--- src/rtl/trap_controller_pkg.sv ---
// Shared constants and types for the machine trap controller: CSR map,
// cause codes and FSM state encoding.
package trap_controller_pkg;

    localparam logic [11:0] CSR_MTVEC    = 12'h305;
    localparam logic [11:0] CSR_MSCRATCH = 12'h340;
    localparam logic [11:0] CSR_MEPC     = 12'h341;
    localparam logic [11:0] CSR_MCAUSE   = 12'h342;
    localparam logic [11:0] CSR_MTVAL    = 12'h343;

    localparam logic [31:0] CAUSE_INSTR_MISALIGNED = 32'd0;

    typedef enum logic [1:0] {
        IDLE     = 2'd0,
        FLUSH    = 2'd1,
        REDIRECT = 2'd2
    } trap_state_e;

    // Trap vector base: low two bits are mode/reserved and always read as zero.
    function automatic logic [31:0] tvec_base(input logic [31:0] value);
        return value & 32'hFFFF_FFFC;
    endfunction

endpackage

--- src/rtl/trap_controller_if.sv ---
// Signal bundle between the exception detector / CSR port and the trap
// controller, plus the front-end flush/redirect outputs.
interface trap_controller_if;
    import trap_controller_pkg::*;

    // exc_valid and mret_valid are level qualifiers sampled on every rising
    // edge; there is no ready/backpressure, a request arriving while the
    // controller is busy is simply dropped.
    logic        exc_valid;
    logic [31:0] exc_code;
    logic [31:0] exc_pc;
    logic [31:0] exc_tval;
    logic        mret_valid;
    logic        csr_wr_en;
    logic [11:0] csr_addr;
    logic [31:0] csr_wr_data;
    logic [31:0] csr_rd_data;
    logic        flush;
    logic        redirect_valid;
    logic [31:0] redirect_pc;
    logic        trap_busy;
    trap_state_e dbg_state;

    modport master (
        output exc_valid, exc_code, exc_pc, exc_tval, mret_valid,
               csr_wr_en, csr_addr, csr_wr_data,
        input  csr_rd_data, flush, redirect_valid, redirect_pc, trap_busy,
               dbg_state
    );

    modport slave (
        input  exc_valid, exc_code, exc_pc, exc_tval, mret_valid,
               csr_wr_en, csr_addr, csr_wr_data,
        output csr_rd_data, flush, redirect_valid, redirect_pc, trap_busy,
               dbg_state
    );

endinterface

--- src/rtl/trap_controller_csr_file.sv ---
// Machine trap CSR storage (mtvec, mscratch, mepc, mcause, mtval) with
// software write port, hardware trap capture and combinational read mux.
module trap_csr_file
    import trap_controller_pkg::*;
#(
    parameter logic [31:0] RESET_MTVEC = 32'h0000_0004
) (
    input  logic        clk,
    input  logic        rst_n,
    input  logic        wr_en,
    input  logic [11:0] addr,
    input  logic [31:0] wr_data,
    input  logic        capture,
    input  logic [31:0] cap_epc,
    input  logic [31:0] cap_cause,
    input  logic [31:0] cap_tval,
    output logic [31:0] rd_data,
    output logic [31:0] mtvec,
    output logic [31:0] mepc
);

    logic [31:0] mscratch;
    logic [31:0] mcause;
    logic [31:0] mtval;

    always_ff @(posedge clk) begin
        if (!rst_n) begin
            mtvec    <= RESET_MTVEC;
            mscratch <= '0;
            mepc     <= '0;
            mcause   <= '0;
            mtval    <= '0;
        end else begin
            if (wr_en) begin
                case (addr)
                    CSR_MTVEC:    mtvec    <= tvec_base(wr_data);
                    CSR_MSCRATCH: mscratch <= wr_data;
                    CSR_MEPC:     mepc     <= wr_data;
                    CSR_MCAUSE:   mcause   <= wr_data;
                    CSR_MTVAL:    mtval    <= wr_data;
                    default:      ;
                endcase
            end
            // Placed after the software write so a same-edge trap capture wins.
            if (capture) begin
                mepc   <= cap_epc;
                mcause <= cap_cause;
                mtval  <= cap_tval;
            end
        end
    end

    always_comb begin
        rd_data = '0;
        case (addr)
            CSR_MTVEC:    rd_data = mtvec;
            CSR_MSCRATCH: rd_data = mscratch;
            CSR_MEPC:     rd_data = mepc;
            CSR_MCAUSE:   rd_data = mcause;
            CSR_MTVAL:    rd_data = mtval;
            default:      rd_data = '0;
        endcase
    end

endmodule

--- src/rtl/trap_controller.sv ---
// Machine trap controller: captures exceptions, flushes the front end for
// FLUSH_CYCLES cycles, then redirects to mtvec; mret redirects to mepc.
module trap_controller
    import trap_controller_pkg::*;
#(
    parameter int          FLUSH_CYCLES = 2,
    parameter logic [31:0] RESET_MTVEC  = 32'h0000_0004
) (
    input logic             clk,
    input logic             rst_n,
    trap_controller_if.slave bus
);

    localparam logic [3:0] FLUSH_LOAD = 4'(FLUSH_CYCLES - 1);

    trap_state_e state, state_next;
    logic [3:0]  count, count_next;
    logic        mret_pulse, mret_next;
    logic        capture;
    logic [31:0] mtvec;
    logic [31:0] mepc;

    trap_csr_file #(
        .RESET_MTVEC (RESET_MTVEC)
    ) u_csr (
        .clk       (clk),
        .rst_n     (rst_n),
        .wr_en     (bus.csr_wr_en),
        .addr      (bus.csr_addr),
        .wr_data   (bus.csr_wr_data),
        .capture   (capture),
        .cap_epc   (bus.exc_pc),
        .cap_cause (bus.exc_code & 32'h7FFF_FFFF),
        .cap_tval  (bus.exc_tval),
        .rd_data   (bus.csr_rd_data),
        .mtvec     (mtvec),
        .mepc      (mepc)
    );

    always_ff @(posedge clk) begin
        if (!rst_n) begin
            state      <= IDLE;
            count      <= '0;
            mret_pulse <= 1'b0;
        end else begin
            state      <= state_next;
            count      <= count_next;
            mret_pulse <= mret_next;
        end
    end

    always_comb begin
        state_next = state;
        count_next = count;
        capture    = 1'b0;
        mret_next  = 1'b0;
        case (state)
            IDLE: begin
                // An exception takes priority over a coincident mret.
                if (bus.exc_valid) begin
                    capture    = 1'b1;
                    state_next = FLUSH;
                    count_next = FLUSH_LOAD;
                end else if (bus.mret_valid) begin
                    mret_next = 1'b1;
                end
            end
            FLUSH: begin
                if (count == 4'd0) begin
                    state_next = REDIRECT;
                end else begin
                    count_next = count - 4'd1;
                end
            end
            REDIRECT: state_next = IDLE;
            default:  state_next = IDLE;
        endcase
    end

    // Outputs decode only registered state, so they change on clock edges only.
    // mret_pulse is set solely from IDLE, so it never overlaps REDIRECT.
    always_comb begin
        bus.flush          = (state != IDLE) || mret_pulse;
        bus.redirect_valid = (state == REDIRECT) || mret_pulse;
        bus.trap_busy      = (state != IDLE);
        bus.dbg_state      = state;
        bus.redirect_pc    = '0;
        if (state == REDIRECT) begin
            bus.redirect_pc = tvec_base(mtvec);
        end else if (mret_pulse) begin
            bus.redirect_pc = mepc;
        end
    end

endmodule

--- src/flat_wrapper.sv ---
// flat-port wrapper written by rule: the top's interface ports become plain ports
module trap_controller_flat import trap_controller_pkg::*;
#(
    parameter int          FLUSH_CYCLES = 2,
    parameter logic [31:0] RESET_MTVEC  = 32'h0000_0004
)
  (clk, rst_n, bus_exc_valid, bus_exc_code, bus_exc_pc, bus_exc_tval, bus_mret_valid, bus_csr_wr_en, bus_csr_addr, bus_csr_wr_data, bus_csr_rd_data, bus_flush, bus_redirect_valid, bus_redirect_pc, bus_trap_busy, bus_dbg_state);
  trap_controller_if bus_i ();
  input logic clk;
  input logic rst_n;
  input wire logic [$bits(bus_i.exc_valid)-1:0] bus_exc_valid;
  input wire logic [$bits(bus_i.exc_code)-1:0] bus_exc_code;
  input wire logic [$bits(bus_i.exc_pc)-1:0] bus_exc_pc;
  input wire logic [$bits(bus_i.exc_tval)-1:0] bus_exc_tval;
  input wire logic [$bits(bus_i.mret_valid)-1:0] bus_mret_valid;
  input wire logic [$bits(bus_i.csr_wr_en)-1:0] bus_csr_wr_en;
  input wire logic [$bits(bus_i.csr_addr)-1:0] bus_csr_addr;
  input wire logic [$bits(bus_i.csr_wr_data)-1:0] bus_csr_wr_data;
  output wire logic [$bits(bus_i.csr_rd_data)-1:0] bus_csr_rd_data;
  output wire logic [$bits(bus_i.flush)-1:0] bus_flush;
  output wire logic [$bits(bus_i.redirect_valid)-1:0] bus_redirect_valid;
  output wire logic [$bits(bus_i.redirect_pc)-1:0] bus_redirect_pc;
  output wire logic [$bits(bus_i.trap_busy)-1:0] bus_trap_busy;
  output wire logic [$bits(bus_i.dbg_state)-1:0] bus_dbg_state;
  assign bus_i.exc_valid = bus_exc_valid;
  assign bus_i.exc_code = bus_exc_code;
  assign bus_i.exc_pc = bus_exc_pc;
  assign bus_i.exc_tval = bus_exc_tval;
  assign bus_i.mret_valid = bus_mret_valid;
  assign bus_i.csr_wr_en = bus_csr_wr_en;
  assign bus_i.csr_addr = bus_csr_addr;
  assign bus_i.csr_wr_data = bus_csr_wr_data;
  assign bus_csr_rd_data = bus_i.csr_rd_data;
  assign bus_flush = bus_i.flush;
  assign bus_redirect_valid = bus_i.redirect_valid;
  assign bus_redirect_pc = bus_i.redirect_pc;
  assign bus_trap_busy = bus_i.trap_busy;
  assign bus_dbg_state = bus_i.dbg_state;
  trap_controller #(.FLUSH_CYCLES(FLUSH_CYCLES), .RESET_MTVEC(RESET_MTVEC)) u_core (.clk(clk), .rst_n(rst_n), .bus(bus_i));
endmodule
--- config.mk ---
export PLATFORM = asap7
export DESIGN_NAME = trap_controller_flat
export DESIGN_NICKNAME = d
export VERILOG_FILES = /design/src/rtl/trap_controller_pkg.sv /design/src/rtl/trap_controller_if.sv /design/src/rtl/trap_controller_csr_file.sv /design/src/rtl/trap_controller.sv /design/src/flat_wrapper.sv
export SDC_FILE = /design/constraint.sdc
export NUM_CORES = 1
export LEC_CHECK = 0
export BUFFER_PORTS_ARGS = -buffer_cell BUFx2_ASAP7_75t_R
export CAP_MARGIN = 5
export CORE_MARGIN = 1.2
export CORE_UTILIZATION = 45
export CORNER = BC
export DETAILED_ROUTE_END_ITERATION = 16
export PLACE_DENSITY_LB_ADDON = 0.05
export SLEW_MARGIN = 5
export SYNTH_ARGS = -nofsm -noshare
export SYNTH_HDL_FRONTEND = slang
export SYNTH_SLANG_ARGS = --single-unit
--- constraint.sdc ---
# times in ps, capacitances in fF
create_clock -name clk -period 170 [get_ports clk]
set_input_delay 34 -clock clk [delete_from_list [all_inputs] [get_ports clk]]
set_output_delay 34 -clock clk [all_outputs]
set_load 1 [all_outputs]
**After elaboration in Yosys (flattened, before gate mapping)**

Cells that the tools add are included.

- Register bits: 165
- Input port bits: 145
- Word-level logic and storage cells: 63

- $add $sub $neg: 1
- Equal/unequal tests: 10
- Mux-type cells: 21
- Bitwise logic cells: 2
- Reductions and logical operators: 20

Operator list:

| kind | count |
|---|---|
| 2-to-1 mux 32 bit | 8 |
| one-hot mux 32 bit (5 select lines) | 1 |
| 2-to-1 mux 31 bit | 3 |
| equality test 12 x 10 -> 1 bit, second input constant | 5 |
| AND reduction 2 bit | 7 |
| nonzero test 2 bit | 6 |
| 2-to-1 mux 4 bit | 2 |
| one-hot mux 4 bit (2 select lines) | 1 |
| logical NOT 4 bit | 1 |
| 2-to-1 mux 2 bit | 2 |
| != test 2 bit, second input constant | 2 |
| one-hot mux 2 bit (2 select lines) | 1 |
| subtractor 4 x 1 -> 4 bit, second input constant | 1 |
| 2-to-1 mux 1 bit | 3 |
| AND reduction 3 bit | 1 |
| OR reduction 3 bit | 1 |
| equality test 2 x 1 -> 1 bit, second input constant | 1 |
| equality test 2 bit, second input constant | 1 |
| logical NOT 2 bit | 1 |
| logical OR 1 bit | 2 |
| != test 2 x 1 -> 1 bit, second input constant | 1 |
| NOT 1 bit | 2 |
| OR reduction 2 bit | 1 |

**Depth between registers and ports, before layout**

Gate-level depths: netlist (run 1).

- Depth in word-level cells: 4
- Gate-level depth with buffers: 7
- Depth with buffers taken out: 4

**Cells and area by module**

Synthesis (run 1) repeated with hierarchy kept, for this count alone.

- Cells, all modules: 1170
- Area, all modules: 148.410 um^2

By module, submodules not included:

| module | instances | cells each | area an instance (um^2) | seq. area each (um^2) |
|---|---|---|---|---|
| trap_csr_file | 1 | 1056 | 135.944 | 46.073 |
| trap_controller | 1 | 114 | 12.466 | 2.041 |

**Worst setup path after synthesis (run 1)**

OpenSTA, ideal clock, no wires.

- Path type: input to output
- Start point: input bus_csr_addr[6]
- End point: output bus_csr_rd_data[17]
- Data arrival time: 155.5 ps
- Required time: 136.0 ps
- Path slack: -19.5 ps
- Stages: 6
- Path buffers: 2
- Cell sequence: BUFx3 -> NOR2x1 -> AND4x2 -> AND2x2 -> BUFx2 -> AO221x1

- Longest elaborated chain between the ends: 2

Ends and longest elaborated chain:

| item | RTL line | source |
|---|---|---|
| start: declaration | flat_wrapper.sv:17 | `input wire logic [$bits(bus_i.csr_addr)-1:0] bus_csr_addr;` |
| equality test 12 x 10 -> 1 bit | trap_controller_csr_file.sv:55 | `case (addr)` |
| one-hot mux 32 bit (5 select lines) * | trap_controller_csr_file.sv:55 |  |
| end: declaration | flat_wrapper.sv:19 | `output wire logic [$bits(bus_i.csr_rd_data)-1:0] bus_csr_rd_data;` |

Mark *: on every way between the ends. The rest lies on a longest branch, timed or not.

**Final worst setup path (run 1)**

- Start point: register u_core.state[0], in the netlist u_core.bus.dbg_state[0]
- End point: output bus_redirect_pc[12]

- Longest elaborated chain between the ends: 2

Ends and longest elaborated chain:

| item | RTL line | source |
|---|---|---|
| start: declaration | trap_controller.sv:16 | `trap_state_e state, state_next;` |
| start signal: assignment | trap_controller.sv:46 | `state <= state_next;` |
| equality test 2 bit | trap_controller.sv:88 | `if (state == REDIRECT) begin` |
| 2-to-1 mux 32 bit | trap_controller.sv:88 |  |
| end: declaration | flat_wrapper.sv:22 | `output wire logic [$bits(bus_i.redirect_pc)-1:0] bus_redirect_pc;` |

Every way passes these cells.

==> impl_metrics.tcl, run 1 <==
set metrics [dict create \
    initial_core_util_pct 46.1 \
    cp.depth 5 \
    slew_violations 0 \
    nets 1723 \
    die_w_um 20.3 \
    fill_cells 1733 \
    cts_buffer_depth 2 \
    p_int_w 0.00307 \
    drt-pass1-iter-count 4 \
    dp_hpwl_mm 3.50 \
    crit_type "flip-flop to output pin" \
    max_cap_violations 0 \
    setup_viol 170 \
    cp_slowest_cell "DFFHQNx2" \
    die_area_um2 414 \
    finalHoldViolations 0 \
    layout.cells.non_filler 1721 \
    max_stage_delay_ps 49 \
    maxSlewHeadroom_pct 77.4 \
    cp_common_cell "BUFx3" \
    setup.worst_path.start "u_core.bus.dbg_state[0]" \
    reg2reg_depth 9 \
    swShare_pct 28.9 \
    clock-sinks 165 \
    gp_routability_congestion 0.601 \
    outcome "complete, but fails checks" \
    cp-start-kind "flip-flop" \
    grt_pass1_wl_mm 7.24 \
    finClkSkew_ps 4.21 \
    synth_fp_nets 1329 \
    final_core_util_pct 62.9 \
    power.sequential.fraction_pct 38.7 \
    synth_area_per_cell_um2 0.122 \
    p_leak_nw 144 \
    fp.dieH_um 20.3 \
    hp-class "input port to flip-flop" \
    synth_area_um2 145 \
    r2r_slack_ps -62 \
    via_per_inst 8.44 \
    grt_overflow 0 \
    arrival_ps 209 \
    power_switching_w 0.00125 \
    seq_area_um2 48.1 \
    clkTransAtPathRegs_ps 15 \
    rr_startpoint "u_core.bus.dbg_state[0]" \
    avgRoutedWirePerCell_um 3.17 \
    drc_errors 0 \
    routed-via-count 14521 \
    cellPowerDensity_nw_per_um2 21900 \
    clkPwrFrac_pct 32.5 \
    synth-seq-cells 165 \
    crit_end "bus_redirect_pc[12]" \
    grt_usage_pct 14.5 \
    cp_cell_sequence "BUFx3, NAND2x2, BUFx6f, OAI21x1, BUFx3" \
    final_layout_size_suffix_gt1_share_pct 49.5 \
    synth_warnings 1 \
    post-route-min-period_ps 243 \
    cts_buffers 17 \
    holdWs_ps 2.26 \
    failed_checks "negative setup slack" \
    multiInputGateArea_um2 87.1 \
    rsz0062_at_grt "yes" \
    routed_wl_mm 5.45 \
    setup_tns_ps -9211 \
    path_max_fanout 7 \
    place_area_um2 167 \
    synth_seq_area_share_pct 33.2 \
    design_area_um2 197 \
    clock_latency_ps 64 \
    end_kind "output pin" \
    grt_pass1_vias 12025 \
    dp_cells 1507 \
    cts_tree "built" \
    first_iter_violations 422 \
    ys_types 34 \
    hold_path_depth 3 \
    vdd_drop_max_uv 7480 \
    ios 214 \
    antenna_left 0 \
    area_growth_pct 36.2 \
    worstReg2RegEnd "u_core.u_csr.mtval[15]" \
    crit_family "buffers and inverters" \
    fin_ws_ps -73.1 \
    h-tree-depth 4 \
    max_freq_ghz 4.11 \
    port-buffer-count 212 \
    fin_crit_sh_pct 143 \
    synthCells 1184 \
    num_antenna_cells 0 \
    cts_root_buf "BUFx4" \
    std_cell_rows 65 \
    final_common_cell "AO21x1" \
    worstPathBufferInverterCount 3 \
    cp.required_ps 136 \
    final_cell_mix "AO21x1 (220), BUFx2 (210), BUFx3 (183)" \
    fp.coreArea_um2 314 \
    comb_power_share_pct 28.8 \
    grt_max_degree 52 \
    worst_pin_slew_ps 72.3 \
]
power by group through the flow:
stage / Sequential [W] / Clock [W] / Combinational [W]
after floorplan: 0.00171 / 0 / 0.000663
final: 0.00167 / 0.00140 / 0.00125
after detailed placement: 0.00172 / 0 / 0.000896
after CTS: 0.00167 / 0.00140 / 0.00105
after global routing: 0.00167 / 0.00145 / 0.00128
after global placement: 0.00172 / 0 / 0.000899
state kept, by name (all words and copies together) (netlist names):
| register | cells |
|---|---|
| u_core.bus.dbg_state | 2 |
| u_core.u_csr.mscratch | 32 |
| u_core.u_csr.mepc | 32 |
| u_core.mret_pulse | 1 |
| u_core.count | 4 |
| u_core.u_csr.mtval | 32 |
| u_core.u_csr.mcause | 32 |
| u_core.u_csr.mtvec | 30 |
synthesized netlist by cell type (all sizes together):
cell type  number  area (um^2)
AO21          220         19.2
DFFHQN        165         48.1
NAND2         157         13.8
OA211         156         18.2
BUF           129         10.6
INV            78         3.43
AND2           41         3.59
OAI21          36         4.20
AND4           34         3.50
OR3            34         2.97
OR4            33         3.37
OAI22          31         4.52
AO221          24         3.50
AND3            8        0.933
AO222           6         1.05
OR2             6        0.525
AOI21           5        0.583
AND5            4        0.467
NOR2            4        0.408
OA21            4        0.408
AO32            3        0.350
NOR3            2        0.321
AO31            1        0.233
NAND3           1        0.160
OA31            1        0.219
OR5             1        0.131
kinds of logic after synthesis:
| kind of cell | synth area share, % |
|---|---|
| AO/OA/AOI/OAI | 36.3 |
| AND/OR/NAND/NOR | 20.8 |
| buffers and inverters | 9.66 |
| flip-flops | 33.2 |
area by class of cell:
cell class,count,share of cell area (%)
clock inverters,7,0.355
clock buffers,25,2.36
flip-flops and latches,165,24.4
inverters,78,1.77
repair buffers,499,25.0
multi-input cells,817,44.2
well taps,130,1.92
through the flow:
step	setup WS [ps]	power, W
after floorplan	-10.3	0.00237
after global placement	-43.2	0.00262
after detailed placement	-45.5	0.00262
after CTS	-69.9	0.00412
after global routing	-78.2	0.00440
final	-73.1	0.00432
timing repair:
item / CTS / global route
cloned: 10 / 26
pin swaps: 104 / 44
resized for setup: 106 / 137
hold buffers: 42 / 17
hold endpoints to repair: 42 / 17
setup endpoints to repair: 167 / 167
setup buffers: 60 / 32
worst min-delay path: stages:
cell     delay (ps)
BUFx2            10
AO21x1           14
OA211x2          21
worst min-delay path by stage:
stage	from	endpoint	slack, ps
2_1_floorplan	bus_mret_valid	u_core.mret_pulse	40
3_3_place_gp	u_core.count[3]	u_core.count[3]	47
3_5_place_dp	u_core.count[3]	u_core.count[3]	47
4_1_cts	bus_exc_tval[7]	u_core.u_csr.mtval[7]	0.0008
5_1_grt	bus_exc_code[24]	u_core.u_csr.mcause[24]	-0.4
6_report	bus_exc_code[9]	u_core.u_csr.mcause[9]	2
metal layers:
layer  vias to the layer above  GRT usage, %  routed length (um)  part of all wire (%)
M5                           2          3.37                 210                   3.9
M2                        7795          36.9                2050                    38
M4                         201          5.52                 848                    16
M6                           0             0                   4                 0.073
M1                        5093             -                   -                     -
M3                        1430          25.3                2340                    43
M7                           -             0                   0                     0
(Power assumes the default switching activity.)
==> inputs of run 2 (changes only) <==
Settings changed: CELL_PAD_IN_SITES_DETAIL_PLACEMENT set to 0, CELL_PAD_IN_SITES_GLOBAL_PLACEMENT set to 1, CORE_UTILIZATION 45 to 40.
==> impl_metrics.tcl, run 2 (same netlist as run 1, synthesis figures left out) <==
set metrics [dict create \
    hold_path_depth 3 \
    max_stage_delay_ps 44 \
    avgRoutedWirePerCell_um 3.11 \
    post-route-min-period_ps 240 \
    cts_tree "built" \
    finClkSkew_ps 3.64 \
    path_max_fanout 11 \
    p_int_w 0.00298 \
    comb_power_share_pct 30.0 \
    setup_viol 170 \
    final_cell_mix "AO21x1 (220), BUFx2 (220), BUFx3 (197)" \
    cp_cell_sequence "INVx2, BUFx3, NAND2x2, BUFx6f, OAI21x1, BUFx3" \
    worstPathBufferInverterCount 4 \
    fin_ws_ps -69.7 \
    h-tree-depth 4 \
    cts_buffers 17 \
    swShare_pct 28.8 \
    num_antenna_cells 0 \
    initial_core_util_pct 41.0 \
    final_layout_size_suffix_gt1_share_pct 50.9 \
    grt_max_degree 78 \
    design_area_um2 200 \
    clock_latency_ps 64 \
    nets 1755 \
    area_growth_pct 38.3 \
    cp.depth 6 \
    grt_pass1_vias 12410 \
    grt_pass1_wl_mm 7.67 \
    fin_crit_sh_pct 141 \
    routed-via-count 14138 \
    via_per_inst 8.03 \
    clkPwrFrac_pct 30.1 \
    cp.required_ps 136 \
    grt_usage_pct 13.9 \
    cp-start-kind "flip-flop" \
    failed_checks "negative setup slack" \
    fill_cells 1965 \
    cp_slowest_cell "DFFHQNx2" \
    cts_buffer_depth 2 \
    routed_wl_mm 5.47 \
    hp-class "input port to flip-flop" \
    gp_routability_congestion 0.593 \
    antenna_left 0 \
    m3_length_mm 2.40 \
    clkTransAtPathRegs_ps 14 \
    rsz0062_at_grt "yes" \
    dp_hpwl_mm 3.77 \
    power_switching_w 0.00121 \
    place_ws_ps -44.0 \
    place_area_um2 170 \
    first_iter_violations 486 \
    cts_root_buf "BUFx4" \
    maxSlewHeadroom_pct 61.4 \
    power.sequential.fraction_pct 39.9 \
    max_freq_ghz 4.17 \
    die_w_um 21.4 \
    die_area_um2 459 \
    crit_type "flip-flop to output pin" \
    outcome "complete, but fails checks" \
    ios 214 \
    end_kind "output pin" \
    arrival_ps 206 \
    fp.coreArea_um2 353 \
    drc_errors 0 \
    max_cap_violations 0 \
    drt-pass1-iter-count 4 \
    cp_common_cell "BUFx3" \
    final_core_util_pct 56.7 \
    holdWs_ps 2.66 \
    worst_pin_slew_ps 123 \
    crit_family "buffers and inverters" \
    reg2reg_depth 9 \
    clock-sinks 165 \
    slew_violations 0 \
    dr_wl_m4_um 694 \
    fp.dieH_um 21.4 \
    finalHoldViolations 0 \
    p_leak_nw 146 \
    wl_m2_mm 2.19 \
    grt_overflow 0 \
    std_cell_rows 69 \
    port-buffer-count 212 \
    cellPowerDensity_nw_per_um2 20900 \
    vdd_drop_max_uv 7470 \
]
==> run 2: path summary, 6_finish.rpt <==
check | slack [ps] | start | end
setup / recovery | -70 | u_core.bus.dbg_state[1] | bus_redirect_pc[8]
hold reg to reg | 48 | u_core.count[3] | u_core.count[3]
setup reg to reg | -44 | u_core.bus.dbg_state[0] | u_core.u_csr.mcause[23]
hold / removal | 3 | bus_exc_pc[10] | u_core.u_csr.mepc[10]
==> run 2: through the flow <==
stage          cells  power [W]  setup TNS (ps)
2_1_floorplan   1184    0.00237            -274
3_3_place_gp    1539    0.00264           -6751
3_5_place_dp    1539    0.00264           -6800
4_1_cts         1732    0.00415           -7570
5_1_grt         1760    0.00427           -8246
6_report        1760    0.00419           -7146
==> run 2: area by class of cell <==
class                           instances  area, um^2  share of cell area [%]
Clock inverter                          8       0.612                   0.306
Clock buffer                           23        4.01                    2.00
Sequential cell                       165        48.1                    24.0
Multi-Input combinational cell        818        87.6                    43.7
Inverter                               78        3.48                    1.74
Tap cell                              138        4.02                    2.01
Timing Repair Buffer                  530        52.4                    26.2
==> run 2: timing repair <==
item                                    4_1_cts  5_1_grt
hold buffers                                 55       15
cloned                                       24        4
pin swaps                                   134       17
setup buffers                                83       12
endpoints found under the setup margin      166      170
hold endpoints to repair                     54       15
resized for setup                           224       11
==> run 2: worst min-delay path, stage by stage <==
cell     delay, ps
BUFx2           11
AO21x1          14
OA211x2         21
==> run 2: per-layer routing <==
metal | vias up | GRT usage, % | part of all wire, %
M1 | 5158 | - | -
M2 | 7688 | 34.2 | 40
M3 | 1126 | 25.2 | 44
M4 | 166 | 5.39 | 13
M5 | 0 | 3.46 | 3.4
M6 | 0 | 0 | 0
M7 | - | 0 | 0
==> run 2: power by group through the flow <==
stage                     clock (W)  combinational, W  sequential (W)
after global placement            0          0.000921         0.00172
after detailed placement          0          0.000919         0.00172
after CTS                   0.00126           0.00123         0.00167
after floorplan                   0          0.000663         0.00171
after global routing        0.00130           0.00130         0.00167
final                       0.00126           0.00126         0.00167
==> inputs of run 3 (changes only) <==
Settings changed: SYNTH_HIERARCHICAL set to 1, SYNTH_MINIMUM_KEEP_SIZE set to 0.
==> impl_metrics.tcl, run 3 <==
set metrics [dict create \
    finClkSkew_ps 4.43 \
    cp_common_cell "BUFx3" \
    fp.dieH_um 21.7 \
    initial_core_util_pct 40.9 \
    ios 214 \
    clkTransAtPathRegs_ps 13 \
    hp-class "input port to flip-flop" \
    end_kind "output pin" \
    nets 1733 \
    drt-pass1-iter-count 6 \
    dr_wl_m4_um 588 \
    cts_buffer_depth 2 \
    grt_overflow 0 \
    setup_viol 169 \
    rsz0062_at_grt "yes" \
    post-route-min-period_ps 249 \
    p_leak_nw 148 \
    die_w_um 21.7 \
    h-tree-depth 4 \
    m3_length_mm 2.60 \
    fp.coreArea_um2 362 \
    cp-start-kind "flip-flop" \
    gp_routability_congestion 0.569 \
    port-buffer-count 212 \
    std_cell_rows 70 \
    cts_buffers 17 \
    cellPowerDensity_nw_per_um2 23000 \
    cts_root_buf "BUFx4" \
    vdd_drop_max_uv 8160 \
    cp_cell_sequence "BUFx3, INVx8, NAND2x2, BUFx6f, AND3x1, AO21x2, BUFx3" \
    final_core_util_pct 56.4 \
    place_area_um2 173 \
    cts_tree "built" \
    max_stage_delay_ps 39 \
    avgRoutedWirePerCell_um 3.16 \
    slew_violations 0 \
    crit_type "flip-flop to output pin" \
    grt_pass1_wl_mm 7.69 \
    path_max_fanout 17 \
    synth_warnings 34 \
    finalHoldViolations 0 \
    final_common_cell "BUFx2" \
    arrival_ps 215 \
    worstPathBufferInverterCount 4 \
    via_per_inst 8.16 \
    clock-sinks 165 \
    dp_hpwl_mm 3.75 \
    drc_errors 0 \
    antenna_left 0 \
    first_iter_violations 387 \
    fin_ws_ps -78.7 \
    grt_usage_pct 13.6 \
    area_growth_pct 37.9 \
    die_area_um2 469 \
    holdWs_ps 2.80 \
    fin_crit_sh_pct 146 \
    max_freq_ghz 4.02 \
    synth_area_um2 148 \
    final_cell_mix "BUFx2 (229), AO21x1 (192), BUFx3 (191)" \
    cp.required_ps 136 \
    outcome "complete, but fails checks" \
    routed_wl_mm 5.49 \
    grt_pass1_vias 12614 \
    maxSlewHeadroom_pct 76.8 \
    max_cap_violations 0 \
    cp_slowest_cell "DFFHQNx1" \
    clock_latency_ps 65 \
    grt_max_degree 46 \
    layout.cells.non_filler 1740 \
    worst_pin_slew_ps 74.3 \
    failed_checks "negative setup slack" \
    dp_cells 1521 \
    num_antenna_cells 0 \
    final_layout_size_suffix_gt1_share_pct 62.9 \
    routed-via-count 14206 \
    fill_cells 2001 \
    wl_m2_mm 2.14 \
    design_area_um2 204 \
    crit_family "buffers and inverters" \
    synth_area_per_cell_um2 0.127 \
    synthCells 1168 \
]
run 3: area by class of cell:
cell class / instances / area, um^2 / share of cell area [%]
clock buffers: 29 / 5.90 / 2.89
clock inverters: 2 / 0.175 / 0.0856
inverters: 107 / 5.64 / 2.76
multi-input cells: 758 / 86.7 / 42.4
flip-flops and latches: 165 / 48.1 / 23.5
well taps: 140 / 4.08 / 2.00
tie cells: 1 / 0.0437 / 0.0214
repair buffers: 537 / 53.7 / 26.3
repair inverters: 1 / 0.117 / 0.0571
run 3: routing by layer:
layer	global-route usage (%)	share of wire, %	vias to the layer above
M6	0	0	0
M7	0	0	-
M5	2.74	2.9	0
M2	32.6	39	7736
M3	27.2	47	1126
M1	-	-	5174
M4	3.60	11	170
run 3: path summary, 6_finish.rpt:
path | slack (ps) | endpoint | cells after the start | from
max | -79 | bus_redirect_pc[19] | 7 | u_core/bus.dbg_state[1]
min | 3 | u_core/u_csr/mepc[5] | 3 | bus_exc_pc[5]
max reg2reg | -27 | u_core/u_csr/mcause[13] | 8 | u_core/bus.dbg_state[0]
min reg2reg | 42 | u_core/bus.dbg_state[1] | 1 | u_core/count[3]
run 3: per-stage QoR:
stage / setup TNS (ps) / power [W] / worst slack [ps]
2_1_floorplan: -2601 / 0.00255 / -27.0
3_3_place_gp: -6757 / 0.00280 / -39.9
3_5_place_dp: -6882 / 0.00280 / -39.9
4_1_cts: -5598 / 0.00460 / -77.2
5_1_grt: -6938 / 0.00480 / -86.7
6_report: -6107 / 0.00470 / -78.7
run 3: worst register-to-register path, stage delays in order (launching register included):
cell and delay [ps]:
DFFHQNx1 40, BUFx3 15, AND3x4 27, BUFx12f 20
BUFx12f 16, BUFx12f 15, BUFx12f 14, AO21x1 19
OA211x2 21
run 3: report_power, final:
group          leakage [nW]  internal, W  switching (W)
Clock                  5.74     0.000973       0.000593
Sequential             26.8      0.00161      0.0000793
Combinational           115     0.000837       0.000608
Total                   148      0.00342        0.00128
run 3: repair_timing:
item / 4_1_cts / 5_1_grt
pin swaps: 127 / 43
gates resized for setup: 203 / 90
endpoints found under the setup margin: 136 / 168
gates cloned: 18 / 4
setup buffers: 65 / 32
endpoints found under the hold margin: 56 / 24
hold buffers: 57 / 24
